--- src/rtl/mem_access_ctrl_if.sv ---
`default_nettype none
// ============================================================================
//  Module      : mem_access_ctrl_if
//  Description : Bundle of every non-clock signal of mem_access_ctrl: the
//                write-request, read-request and read-response handshake
//                channels, the single-port-per-direction RAM control bus
//                and the accepted-request counters.
//
//  Port summary (direction as seen by the controller, modport slave):
//    wr_req_valid/ready/addr/data  in/out/in/in    write request channel
//    rd_req_valid/ready/addr       in/out/in       read request channel
//    rd_rsp_valid/ready/data       out/in/out      read response channel
//    memory_enable, write          out             RAM write strobes
//    operation_enable, read        out             RAM read strobes
//    write_address, read_address   out             RAM addresses
//    data_in                       out             RAM write data
//    data_out                      in              RAM read data (1 clk late)
//    wr_count, rd_count            out             accepted-request counters
//
//  Revision    : 1.0 - initial release
// ============================================================================
interface mem_access_ctrl_if #(
    parameter int DATA_W = 64,
    parameter int ADDR_W = 10
);
    // Write request channel
    logic              wr_req_valid;
    logic              wr_req_ready;
    logic [ADDR_W-1:0] wr_req_addr;
    logic [DATA_W-1:0] wr_req_data;

    // Read request channel
    logic              rd_req_valid;
    logic              rd_req_ready;
    logic [ADDR_W-1:0] rd_req_addr;

    // Read response channel
    logic              rd_rsp_valid;
    logic              rd_rsp_ready;
    logic [DATA_W-1:0] rd_rsp_data;

    // RAM side
    logic              memory_enable;
    logic              write;
    logic              operation_enable;
    logic              read;
    logic [ADDR_W-1:0] write_address;
    logic [ADDR_W-1:0] read_address;
    logic [DATA_W-1:0] data_in;
    logic [DATA_W-1:0] data_out;

    // Statistics
    logic [15:0]       wr_count;
    logic [15:0]       rd_count;

    // The controller itself
    modport slave (
        input  wr_req_valid, wr_req_addr, wr_req_data,
        output wr_req_ready,
        input  rd_req_valid, rd_req_addr,
        output rd_req_ready,
        output rd_rsp_valid, rd_rsp_data,
        input  rd_rsp_ready,
        output memory_enable, write, operation_enable, read,
        output write_address, read_address, data_in,
        input  data_out,
        output wr_count, rd_count
    );

    // The environment: requesters plus the RAM
    modport master (
        output wr_req_valid, wr_req_addr, wr_req_data,
        input  wr_req_ready,
        output rd_req_valid, rd_req_addr,
        input  rd_req_ready,
        input  rd_rsp_valid, rd_rsp_data,
        output rd_rsp_ready,
        input  memory_enable, write, operation_enable, read,
        input  write_address, read_address, data_in,
        output data_out,
        input  wr_count, rd_count
    );
endinterface
`default_nettype wire

--- src/rtl/mem_access_ctrl.sv ---
`default_nettype none
// ============================================================================
//  Module      : mem_access_ctrl
//  Description : Front end for a RAM with one registered read port and one
//                write port. Writes pass straight through with no response.
//                Reads are issued to the RAM, the data returned one clock
//                later is captured in a 2-entry response FIFO and handed back
//                in request order on a valid/ready response channel.
//                Read acceptance is credit-based so the FIFO never overflows
//                and a read to the address being written in the same cycle
//                is held off by one cycle so it observes the new data.
//
//  Parameters  : DATA_W  RAM data width (must match the interface instance)
//                ADDR_W  RAM address width (must match the interface instance)
//
//  Ports       : clk    rising-edge clock
//                rst_n  synchronous active-low reset
//                bus    mem_access_ctrl_if.slave - request/response channels,
//                       RAM control bus and the two request counters
//
//  Revision    : 1.0 - initial release
// ============================================================================
module mem_access_ctrl #(
    parameter int DATA_W = 64,
    parameter int ADDR_W = 10
) (
    input  wire logic          clk,
    input  wire logic          rst_n,
    mem_access_ctrl_if.slave   bus
);

    localparam logic [1:0]  c_FIFO_DEPTH = 2'd2;
    localparam logic [15:0] c_CNT_MAX    = 16'hFFFF;

    // ------------------------------------------------------------------
    // State
    // ------------------------------------------------------------------
    logic [DATA_W-1:0] fifo_q [0:1];
    logic [DATA_W-1:0] fifo_d [0:1];
    logic              wr_ptr_q, wr_ptr_d;
    logic              rd_ptr_q, rd_ptr_d;
    logic [1:0]        count_q,  count_d;
    logic              inflight_q, inflight_d;
    logic [15:0]       wr_count_q, wr_count_d;
    logic [15:0]       rd_count_q, rd_count_d;

    // ------------------------------------------------------------------
    // Handshake decode
    // ------------------------------------------------------------------
    logic [ADDR_W-1:0] w_wr_addr;
    logic [ADDR_W-1:0] w_rd_addr;
    logic              w_wr_hs;
    logic              w_hazard;
    logic              w_rsp_valid;
    logic              w_pop;
    logic              w_push;
    logic [2:0]        w_occupancy;
    logic              w_credit;
    logic              w_rd_ready;
    logic              w_rd_hs;

    assign w_wr_addr   = bus.wr_req_addr;
    assign w_rd_addr   = bus.rd_req_addr;

    // The write channel is always open outside reset.
    assign w_wr_hs     = bus.wr_req_valid & rst_n;

    // Same-address write and read in one cycle: the write goes first and the
    // read waits a cycle, so it sees the freshly written word.
    assign w_hazard    = w_wr_hs & (w_wr_addr == w_rd_addr);

    assign w_rsp_valid = (count_q != 2'd0);
    assign w_pop       = w_rsp_valid & bus.rd_rsp_ready;

    // A read issued last cycle has its RAM data on data_out this cycle.
    assign w_push      = inflight_q;

    // Slots already promised = stored entries + the read still in the RAM,
    // minus the entry leaving this cycle. w_pop implies count_q >= 1, so the
    // subtraction cannot underflow.
    assign w_occupancy = {1'b0, count_q} + {2'b00, inflight_q} - {2'b00, w_pop};
    assign w_credit    = (w_occupancy < {1'b0, c_FIFO_DEPTH});

    assign w_rd_ready  = rst_n & ~w_hazard & w_credit;
    assign w_rd_hs     = bus.rd_req_valid & w_rd_ready;

    // ------------------------------------------------------------------
    // Outputs
    // ------------------------------------------------------------------
    assign bus.wr_req_ready     = rst_n;
    assign bus.rd_req_ready     = w_rd_ready;

    assign bus.memory_enable    = w_wr_hs;
    assign bus.write            = w_wr_hs;
    assign bus.write_address    = w_wr_addr;
    assign bus.data_in          = bus.wr_req_data;

    assign bus.operation_enable = w_rd_hs;
    assign bus.read             = w_rd_hs;
    assign bus.read_address     = w_rd_addr;

    assign bus.rd_rsp_valid     = w_rsp_valid;
    assign bus.rd_rsp_data      = fifo_q[rd_ptr_q];

    assign bus.wr_count         = wr_count_q;
    assign bus.rd_count         = rd_count_q;

    // ------------------------------------------------------------------
    // Next-state logic
    // ------------------------------------------------------------------
    always_comb begin
        fifo_d     = fifo_q;
        wr_ptr_d   = wr_ptr_q;
        rd_ptr_d   = rd_ptr_q;
        count_d    = count_q;
        inflight_d = w_rd_hs;
        wr_count_d = wr_count_q;
        rd_count_d = rd_count_q;

        if (w_push) begin
            fifo_d[wr_ptr_q] = bus.data_out;
            wr_ptr_d         = ~wr_ptr_q;
        end

        if (w_pop) begin
            rd_ptr_d = ~rd_ptr_q;
        end

        // Simultaneous push and pop leaves the occupancy unchanged.
        case ({w_push, w_pop})
            2'b10:   count_d = count_q + 2'd1;
            2'b01:   count_d = count_q - 2'd1;
            default: count_d = count_q;
        endcase

        if (w_wr_hs && (wr_count_q != c_CNT_MAX)) begin
            wr_count_d = wr_count_q + 16'd1;
        end

        if (w_rd_hs && (rd_count_q != c_CNT_MAX)) begin
            rd_count_d = rd_count_q + 16'd1;
        end
    end

    // ------------------------------------------------------------------
    // Registers
    // ------------------------------------------------------------------
    // Clearing inflight on reset drops any read still in the RAM pipeline;
    // the FIFO storage is cleared too so rd_rsp_data reads zero until the
    // first response is captured.
    always_ff @(posedge clk) begin
        if (!rst_n) begin
            fifo_q     <= '{default: '0};
            wr_ptr_q   <= 1'b0;
            rd_ptr_q   <= 1'b0;
            count_q    <= 2'd0;
            inflight_q <= 1'b0;
            wr_count_q <= 16'd0;
            rd_count_q <= 16'd0;
        end else begin
            fifo_q     <= fifo_d;
            wr_ptr_q   <= wr_ptr_d;
            rd_ptr_q   <= rd_ptr_d;
            count_q    <= count_d;
            inflight_q <= inflight_d;
            wr_count_q <= wr_count_d;
            rd_count_q <= rd_count_d;
        end
    end

endmodule
`default_nettype wire

--- src/flat_wrapper.sv ---
// flat-port wrapper written by rule: the top's interface ports become plain ports
module mem_access_ctrl_flat 
#(
    parameter int DATA_W = 64,
    parameter int ADDR_W = 10
)
  (clk, rst_n, bus_wr_req_valid, bus_wr_req_addr, bus_wr_req_data, bus_wr_req_ready, bus_rd_req_valid, bus_rd_req_addr, bus_rd_req_ready, bus_rd_rsp_valid, bus_rd_rsp_data, bus_rd_rsp_ready, bus_memory_enable, bus_write, bus_operation_enable, bus_read, bus_write_address, bus_read_address, bus_data_in, bus_data_out, bus_wr_count, bus_rd_count);
  mem_access_ctrl_if #(.DATA_W(DATA_W), .ADDR_W(ADDR_W)) bus_i ();
  input  wire logic clk;
  input  wire logic rst_n;
  input wire logic [$bits(bus_i.wr_req_valid)-1:0] bus_wr_req_valid;
  input wire logic [$bits(bus_i.wr_req_addr)-1:0] bus_wr_req_addr;
  input wire logic [$bits(bus_i.wr_req_data)-1:0] bus_wr_req_data;
  output wire logic [$bits(bus_i.wr_req_ready)-1:0] bus_wr_req_ready;
  input wire logic [$bits(bus_i.rd_req_valid)-1:0] bus_rd_req_valid;
  input wire logic [$bits(bus_i.rd_req_addr)-1:0] bus_rd_req_addr;
  output wire logic [$bits(bus_i.rd_req_ready)-1:0] bus_rd_req_ready;
  output wire logic [$bits(bus_i.rd_rsp_valid)-1:0] bus_rd_rsp_valid;
  output wire logic [$bits(bus_i.rd_rsp_data)-1:0] bus_rd_rsp_data;
  input wire logic [$bits(bus_i.rd_rsp_ready)-1:0] bus_rd_rsp_ready;
  output wire logic [$bits(bus_i.memory_enable)-1:0] bus_memory_enable;
  output wire logic [$bits(bus_i.write)-1:0] bus_write;
  output wire logic [$bits(bus_i.operation_enable)-1:0] bus_operation_enable;
  output wire logic [$bits(bus_i.read)-1:0] bus_read;
  output wire logic [$bits(bus_i.write_address)-1:0] bus_write_address;
  output wire logic [$bits(bus_i.read_address)-1:0] bus_read_address;
  output wire logic [$bits(bus_i.data_in)-1:0] bus_data_in;
  input wire logic [$bits(bus_i.data_out)-1:0] bus_data_out;
  output wire logic [$bits(bus_i.wr_count)-1:0] bus_wr_count;
  output wire logic [$bits(bus_i.rd_count)-1:0] bus_rd_count;
  assign bus_i.wr_req_valid = bus_wr_req_valid;
  assign bus_i.wr_req_addr = bus_wr_req_addr;
  assign bus_i.wr_req_data = bus_wr_req_data;
  assign bus_wr_req_ready = bus_i.wr_req_ready;
  assign bus_i.rd_req_valid = bus_rd_req_valid;
  assign bus_i.rd_req_addr = bus_rd_req_addr;
  assign bus_rd_req_ready = bus_i.rd_req_ready;
  assign bus_rd_rsp_valid = bus_i.rd_rsp_valid;
  assign bus_rd_rsp_data = bus_i.rd_rsp_data;
  assign bus_i.rd_rsp_ready = bus_rd_rsp_ready;
  assign bus_memory_enable = bus_i.memory_enable;
  assign bus_write = bus_i.write;
  assign bus_operation_enable = bus_i.operation_enable;
  assign bus_read = bus_i.read;
  assign bus_write_address = bus_i.write_address;
  assign bus_read_address = bus_i.read_address;
  assign bus_data_in = bus_i.data_in;
  assign bus_i.data_out = bus_data_out;
  assign bus_wr_count = bus_i.wr_count;
  assign bus_rd_count = bus_i.rd_count;
  mem_access_ctrl #(.DATA_W(DATA_W), .ADDR_W(ADDR_W)) u_core (.clk(clk), .rst_n(rst_n), .bus(bus_i));
endmodule
--- config.mk ---
export PLATFORM = asap7
export DESIGN_NAME = mem_access_ctrl_flat
export DESIGN_NICKNAME = d
export VERILOG_FILES = /design/src/rtl/mem_access_ctrl_if.sv /design/src/rtl/mem_access_ctrl.sv /design/src/flat_wrapper.sv
export SDC_FILE = /design/constraint.sdc
export NUM_CORES = 1
export LEC_CHECK = 0
export ABC_AREA = 0
export BUFFER_PORTS_ARGS = -buffer_cell BUFx2_ASAP7_75t_R
export CAP_MARGIN = 30
export CELL_PAD_IN_SITES_DETAIL_PLACEMENT = 1
export CELL_PAD_IN_SITES_GLOBAL_PLACEMENT = 2
export CORE_MARGIN = 1
export CORE_UTILIZATION = 30
export CORNER = TC
export CTS_CLUSTER_DIAMETER = 50
export CTS_CLUSTER_SIZE = 40
export DETAILED_ROUTE_END_ITERATION = 6
export PLACE_DENSITY = 0.82
export SETUP_SLACK_MARGIN = 15.0
export SLEW_MARGIN = 20
export SYNTH_ARGS = -nofsm -noshare
export SYNTH_HDL_FRONTEND = slang
export SYNTH_SLANG_ARGS = --single-unit
--- constraint.sdc ---
# times in ps, capacitances in fF
create_clock -name clk -period 355 [get_ports clk]
set_input_delay 17.75 -clock clk [delete_from_list [all_inputs] [get_ports clk]]
set_output_delay 17.75 -clock clk [all_outputs]
set_load 2 [all_outputs]
Yosys cells after proc, flatten, opt, wreduce, memory -nomap -nowiden
Index checks and enable logic that the tools add are counted.

cells by class
  magnitude comparators = 4
  bitwise logic cells = 11
  mux-type cells = 7
  $add $sub $neg = 6
  equality and inequality tests = 5
  reductions and logical operators = 5

operators by type and width
  kind                   number
  $mux 64                4
  $bwmux 128             1
  $demux 64 s1           1
  $add 16x1->16 const B  2
  $ne 16x16->1 const B   2
  $eq 10x10->1           1
  $and 1x1->1            6
  $ge 2x2->1 const B     2
  $not 1->2              2
  $pmux 2 s2             1
  $reduce_bool 2->1      2
  $add 2x1->3            1
  $logic_and 1x1->1      3
  $lt 3x2->1 const B     1
  $not 1->1              3
  $sub 3x1->3            1
  $add 2x1->2 const B    1
  $eq 2x1->1 const B     1
  $eq 2x2->1 const B     1
  $lt 2x1->1 const B     1
  $sub 2x1->2 const B    1

storage, ports and cells
  input port bits = 153
  bits in registers = 165
  logic and storage cells = 46
  output and inout port bits = 187

Longest topological paths before layout
Gate-level depths: netlist of run 1.

  depth in word-level cells = 7
  mapped depth = 7

Least setup slack after synthesis of run 1
OpenSTA, ideal clock, no wires.

  kind = register to register
  from = register u_core.rd_count_q[1], in the netlist u_core.bus.rd_count[1]
  to = register u_core.rd_count_q[15], in the netlist u_core.bus.rd_count[15]
  stages on the path, launching flop included = 6
  data required time = 333.7 ps
  path slack = 71.8 ps
  arrival time = 261.9 ps
  clock period less this slack = 283.2 ps
  cell sequence = DFFHQNx1 > OR4x1 > OR2x2 > OR5x1 > OR5x1 > AOI21x1

on the way
  word-level cells in the longest chain between the ends = 2
  elaborated cells between the ends (all ways) = 3
  those cells by class = add/sub (1); eq/ne (1); reduce/logical (1)

RTL lines
  element                                                                RTL line                text
  start, declared                                                        mem_access_ctrl.sv:45   logic [15:0] rd_count_q, rd_count_d;
  start signal, assigned                                                 mem_access_ctrl.sv:167  rd_count_q <= rd_count_d;
  parallel branches: the longest is 2 deep, another holds $add 16x1->16  -

Parallel ways; which one is timed is not known.
A chain may end at the register's enable or synchronous reset.

Final worst setup path of run 1
  from = register u_core.inflight_q
  to = output bus_read

on the way
  word-level cells in the longest chain between the ends = 5

RTL lines
  element                 RTL line                text
  start, declared         mem_access_ctrl.sv:43   logic inflight_q, inflight_d;
  start signal, assigned  mem_access_ctrl.sv:165  inflight_q <= inflight_d;
  $add 2x1->3             mem_access_ctrl.sv:81   assign w_occupancy = {1'b0, count_q} + {2'b00, inflight_q} - {2'b00, w_pop};
  $sub 3x1->3             mem_access_ctrl.sv:81
  $lt 3x2->1              mem_access_ctrl.sv:82   assign w_credit = (w_occupancy < {1'b0, c_FIFO_DEPTH});
  $and 1x1->1             mem_access_ctrl.sv:84   assign w_rd_ready = rst_n & ~w_hazard & w_credit;
  $and 1x1->1             mem_access_ctrl.sv:85   assign w_rd_hs = bus.rd_req_valid & w_rd_ready;
  end, declared           flat_wrapper.sv:24      output wire logic [$bits(bus_i.read)-1:0] bus_read;

Every way passes these cells.

==> results of run 1 <==
-- state kept, by name, indices dropped and copies added (netlist names) --
| signal | count |
|---|---|
| u_core.bus.wr_count | 16 |
| u_core.inflight_q | 1 |
| u_core.rd_ptr_q | 1 |
| u_core.wr_ptr_q | 1 |
| u_core.fifo_q | 128 |
| u_core.bus.rd_count | 16 |
| u_core.count_q | 2 |
-- cell type report --
type                    instances  area (um2)  share of cell area
clock buffers                  30        5.77              0.0365
clock inverters                 2       0.146            0.000921
inverters                     109        4.78              0.0302
multi-input cells             558        57.9               0.365
flip-flops and latches        165        48.1               0.304
well taps                     148        4.32              0.0273
repair buffers                501        37.3               0.236
-- power groups by stage --
stage          Clock, mW  Combinational (mW)  Sequential (mW)
6_report           0.543               0.369            0.642
2_1_floorplan          0               0.250            0.657
3_5_place_dp           0               0.309            0.661
3_3_place_gp           0               0.307            0.661
4_1_cts            0.554               0.365            0.642
5_1_grt            0.570               0.388            0.643
-- what timing repair did --
action / CTS / global route
setup buffers: 3 / 2
hold buffers: 252 / 13
resized for setup: 1 / 3
endpoints found under the hold margin: 140 / 16
endpoints found under the setup margin: 54 / 8
-- routing by layer --
| layer | routed length [um] | global-route usage | vias to the layer above |
|---|---|---|---|
| M7 | 0 | 0 | - |
| M6 | 37 | 0.00885 | 2 |
| M5 | 145 | 0.0260 | 42 |
| M4 | 337 | 0.0393 | 196 |
| M3 | 1300 | 0.136 | 462 |
| M2 | 1240 | 0.163 | 5156 |
| M1 | - | - | 3908 |
-- kinds of logic (layout without fill, tap and decap cells) --
family,count (synthesis),count (layout)
AOI/OAI and AO/OA,232,232
xor gates and xnor gates,28,28
buffers and inverters,260,642
DFF,165,165
and+or+nand+nor,298,298
-- critical path: stages, from the launching register on --
cell and delay, ps:
DFFHQNx1 69, OA211x2 40, AO21x1 45, AND2x2 36, BUFx2 22
-- placed cells by master, fill, tap and decap left out, types with 3 or more instances in the layout --
| cell type | count |
|---|---|
| AND2x2 | 22 |
| AND3x1 | 16 |
| AND4x1 | 4 |
| AND5x1 | 4 |
| AO21x1 | 14 |
| AO31x2 | 3 |
| AOI21x1 | 5 |
| BUFx10 | 23 |
| BUFx2 | 476 |
| BUFx3 | 18 |
| BUFx4f | 5 |
| BUFx6f | 7 |
| DFFHQNx1 | 164 |
| INVx1 | 108 |
| NAND2x1 | 200 |
| NOR2x1 | 5 |
| NOR3x1 | 3 |
| OA211x2 | 134 |
| OA21x2 | 71 |
| OR2x2 | 5 |
| OR3x1 | 15 |
| OR4x1 | 15 |
| OR5x1 | 6 |
| XNOR2x1 | 4 |
| XNOR2x2 | 13 |
| XOR2x2 | 11 |
-- path summary, 6_finish.rpt --
kind                                              start                 endpoint  slack [ps]  cells past startpoint
worst min-delay path                   bus_wr_req_valid   u_core.bus.wr_count[1]           9                      5
worst min register to register  u_core.bus.rd_count[15]  u_core.bus.rd_count[15]          57                      1
worst max register to register   u_core.bus.wr_count[3]  u_core.bus.wr_count[14]          51                      5
worst max-delay path                  u_core.inflight_q                 bus_read          33                      4
==> impl_results.md, run 1 <==
- Placer Congestion: 0.540
- Vias in the first global route: 9522
- Iteration-0 DRC Markers: 180
- RSZ-0062 raised after global routing: no
- Worst-skew pair later-pin latency: 91 ps
- Sum Neg Setup Slack: 0 ps
- FMAX: 3100 MHz
- Slew headroom: 0.485
- CP Class: register to output port
- H-Tree Depth: 4
- Switching Fraction: 0.261
- Slew Viols, Final: 0
- Syn nets: 1136
- Worst-path clk slew: 16 ps
- First-pass GRT wire length: 4700 um
- N_diodes: 0
- Mapped Area: 122 um2
- Antenna-violating nets left: 0
- HPWL Detailed: 2010 um
- XOR/XNOR Fraction of Synth Area: 0.0373
- Dpl ws: 51.3 ps
- Slew @ Worst Pin: 165 ps
- Synth warn: 1
- Fin Hold WS: 9.29 ps
- Yosys top cell area share: 0.395
- Hold/Removal Path Class: input port to register
- CTS sink count: 165
- Area Overhead vs Synth: 30.0%
- Sequential area share after synthesis: 0.395
- IO Port Bufs: 211
- Most used DFF post-synth: DFFHQNx1
- Critical Path Start Type: register
- Total power draw: 1.55 mW
- Fin cells: 1513
- Library cells used by synthesis: 29
- Clock power share: 0.350
- Adder-Cell Fraction of Synth Area: 0
- Compound-Gate Fraction of Synth Area: 0.216
- Syn Area/Cell: 0.124 um2
- Power Density: 9810 nW/um2
- CP Max Fanout: 10
- Dpl cells: 1211
- Combinational group share of total power: 0.237
- Nets: 1505
- FP Rows: 74
- Largest cells by area after synthesis: DFFHQNx1 (39%), NAND2x1 (14%), OA211x2 (13%), BUFx2 (8.8%), OA21x2 (5.9%)
- CP required: 337 ps
- DIE AREA: 491 um2
- Main combinational cell family by area after synthesis: simple AND/OR/NAND/NOR gates
- 1st-pass router iterations: 4
- Critical path capture point type: output port
- Total global routing overflow: 0
- Total GRT Usage: 0.0748
- Drt wl/cell: 2.03 um
- P_int: 1.15 mW
- # fillers: 2545
- Setup slack after layout: 32.8 ps
- Total of max-cap violations: 0
- Fraction of layout cells with a size suffix above 1: 0.584
- TritonCTS Buffers: 17
- Post-placement cell area: 133 um2
- Share of synthesized cell area in and, or, nand and nor gates: 0.222
- Vias: 9766
- Die Wd: 22.2 um
- Net Sw Power: 405 uW
- # IOs: 340
- Run status: completed
- Maximum vdd drop: 0.00299 V
- CTS tree: done
- Finish-stage setup viols: 0
- Vias per cell: 6.45
- Finished Cell Area: 158 um2
- Detailed Route WL: 3070 um
- End-of-flow core utilization: 0.395
- Final hold violations: 0
- Most frequent cell after synthesis: NAND2x1
- Die H: 22.2 um
- DRC violations left: 0
- Initial Util: 0.304
- Clock root cell: BUFx4
- Seq pwr share: 0.413
- Commonest cells post-synth: NAND2x1 (200), DFFHQNx1 (165), BUFx2 (147), OA211x2 (134), INVx1 (108)
- FFs w/ async S/R, synth: 0
- Register bit count reported by yosys: 165
- Total leakage power: 148 nW
- Final Skew: 9.57 ps
- Mapped Cells: 983
- Fin crit share: 0.908
- Min cycle time layout: 322 ps
- Worst endpoint data arrival time: 304 ps
- CTS Buffer Depth: 2
- Largest net degree at the start of global routing: 67
- Area of the core: 401 um2
- Synth area leader: DFFHQNx1
Power figures use the tool's default switching activity.
==> run 2: changes to the inputs <==
CTS_BUF_LIST = BUFx16f_ASAP7_75t_R   (was unset)
==> impl_results.md, run 2 (synthesis gave the netlist of run 1 again) <==
- Total global routing overflow: 0 (unchanged)
- Area Overhead vs Synth: 21.6%
- Top reg by flops: u_core.fifo_q
- CP required: 337 ps (about the same)
- Max reg flops: 128 (unchanged)
- Worst endpoint data arrival time: 299 ps (-5 ps)
- Vias in the first global route: 8572 (-10%)
- CP Class: register to output port
- Worst-skew pair later-pin latency: 73 ps (-19 ps)
- Nets: 1357 (-9.8%)
- FMAX: 3160 MHz (+1.7%)
- Total of max-cap violations: 0 (unchanged)
- Dpl ws: 51.3 ps (unchanged)
- Total leakage power: 136 nW (-8.2%)
- Maximum vdd drop: 0.00415 V (+39%)
- # fillers: 2450 (-3.7%)
- Critical Path Start Type: register
- CP Max Fanout: 27 (+17)
- Post-placement cell area: 133 um2 (unchanged)
- Slew Viols, Final: 0 (unchanged)
- Placer Congestion: 0.540 (unchanged)
- IO Port Bufs: 211 (unchanged)
- Slew @ Worst Pin: 143 ps (-21.8 ps)
- # IOs: 340 (unchanged)
- Finish-stage setup viols: 0 (unchanged)
- Initial Util: 0.304 (unchanged)
- DRC violations left: 0 (unchanged)
- H-Tree Depth: 4 (unchanged)
- N_diodes: 0 (unchanged)
- Die H: 22.2 um (unchanged)
- Power Density: 10600 nW/um2 (+8.0%)
- CTS Buffer Depth: 2 (unchanged)
- Vias per cell: 6.60 (+2.3%)
- CTS sink count: 165 (unchanged)
- Most common cell after layout, fill and taps aside: BUFx2
- Final Skew: 17.7 ps (+8.13 ps)
- Finished Cell Area: 148 um2 (-6.5%)
- Area of the core: 401 um2 (unchanged)
- FP Rows: 74 (unchanged)
- Worst-path clk slew: 13 ps (-4 ps)
- Critical path capture point type: output port
- Fraction of layout cells with a size suffix above 1: 0.532 (-0.0514)
- End-of-flow core utilization: 0.369 (-0.0255)
- Antenna-violating nets left: 0 (unchanged)
- Fin crit share: 0.893 (-0.0150)
- Dpl cells: 1211 (unchanged)
- Final hold violations: 0 (unchanged)
- RSZ-0062 raised after global routing: no
- Fin cells: 1365 (-9.8%)
- Commonest cells after routing, fill and taps aside: BUFx2 (331), NAND2x1 (200), DFFHQNx1 (164), OA211x2 (134), INVx1 (109)
- CTS tree: done
- Setup slack after layout: 38.1 ps (+5.33 ps)
- Iteration-0 DRC Markers: 176 (-2.2%)
- Detailed Route WL: 2860 um (-6.7%)
- Clock root cell: BUFx16f
- Total GRT Usage: 0.0693 (-0.00559)
- Die Wd: 22.2 um (unchanged)
- Run status: completed
- Min cycle time layout: 317 ps (-5.33 ps)
- HPWL Detailed: 2010 um (unchanged)
- Slew headroom: 0.553 (+0.0682)
- Largest net degree at the start of global routing: 67 (unchanged)
- 1st-pass router iterations: 3 (-1)
- Vias: 9010 (-7.7%)
- Drt wl/cell: 2.10 um (+3.5%)
- TritonCTS Buffers: 17 (unchanged)
- Sum Neg Setup Slack: 0 ps (unchanged)
- Hold/Removal Path Class: input port to register
- First-pass GRT wire length: 4330 um (-7.9%)
- DIE AREA: 491 um2 (unchanged)
[run 2: cell count changes in the layout (fill, tap and decap cells not counted)]
cell and change:
BUFx24 -1, INVx2 +11, BUFx2 -145, BUFx6f -1
INVx1 +1, BUFx4 -1, BUFx16f +18, BUFx3 -2
BUFx10 -23, BUFx4f -5
[run 2: cell type report]
| cell class | count | area, um2 | share of cell area |
|---|---|---|---|
| well taps | 148 | 4.32 | 0.0291 |
| clock buffers | 18 | 5.77 | 0.0390 |
| flip-flops and latches | 165 | 48.1 | 0.325 |
| repair buffers | 353 | 26.4 | 0.178 |
| inverters | 109 | 4.78 | 0.0323 |
| multi-input cells | 558 | 57.9 | 0.391 |
| clock inverters | 14 | 0.831 | 0.00561 |
[run 2: through the flow]
stage | total power [mW] | hold slack (ps)
finish | 1.57 | 7.69
detailed placement | 0.970 | 35.5
floorplan | 0.906 | 37.2
global route | 1.62 | 4.51
global placement | 0.968 | 35.5
CTS | 1.58 | 0.0372
[run 2: worst max-delay path: stages, from the launching register on]
cell and delay (ps):
DFFHQNx3 99, BUFx3 58, NAND2x1 27, OA21x2 25
BUFx2 21
[run 2: power breakdown]
part | switching, mW | internal (mW) | total, mW
Sequential | 0.0323 | 0.614 | 0.646
Combinational | 0.151 | 0.180 | 0.331
Clock | 0.237 | 0.356 | 0.592
Total | 0.420 | 1.15 | 1.57
[run 2: repair_timing]
action / in CTS / in global routing
gates resized for setup: 0 / 0
endpoints found under the hold margin: 130 / 57
endpoints found under the setup margin: 0 / 11
setup buffers: 0 / 1
hold buffers: 91 / 30
[run 2: final timing paths]
check / depth (start not counted) / endpoint / from / slack [ps]
setup / recovery: 4 / bus_rd_rsp_data[56] / u_core.rd_ptr_q / 38
hold / removal: 4 / u_core.bus.wr_count[1] / bus_wr_req_valid / 8
setup reg to reg: 5 / u_core.bus.wr_count[14] / u_core.bus.wr_count[3] / 49
hold reg to reg: 1 / u_core.bus.rd_count[15] / u_core.bus.rd_count[15] / 57
[run 2: routing by layer]
metal	vias to the layer above	track usage	wire (um)
M1	3612	-	-
M3	411	0.117	1170
M4	193	0.0415	324
M6	2	0.00885	37
M7	-	0	0
M5	42	0.0265	148
M2	4750	0.154	1180
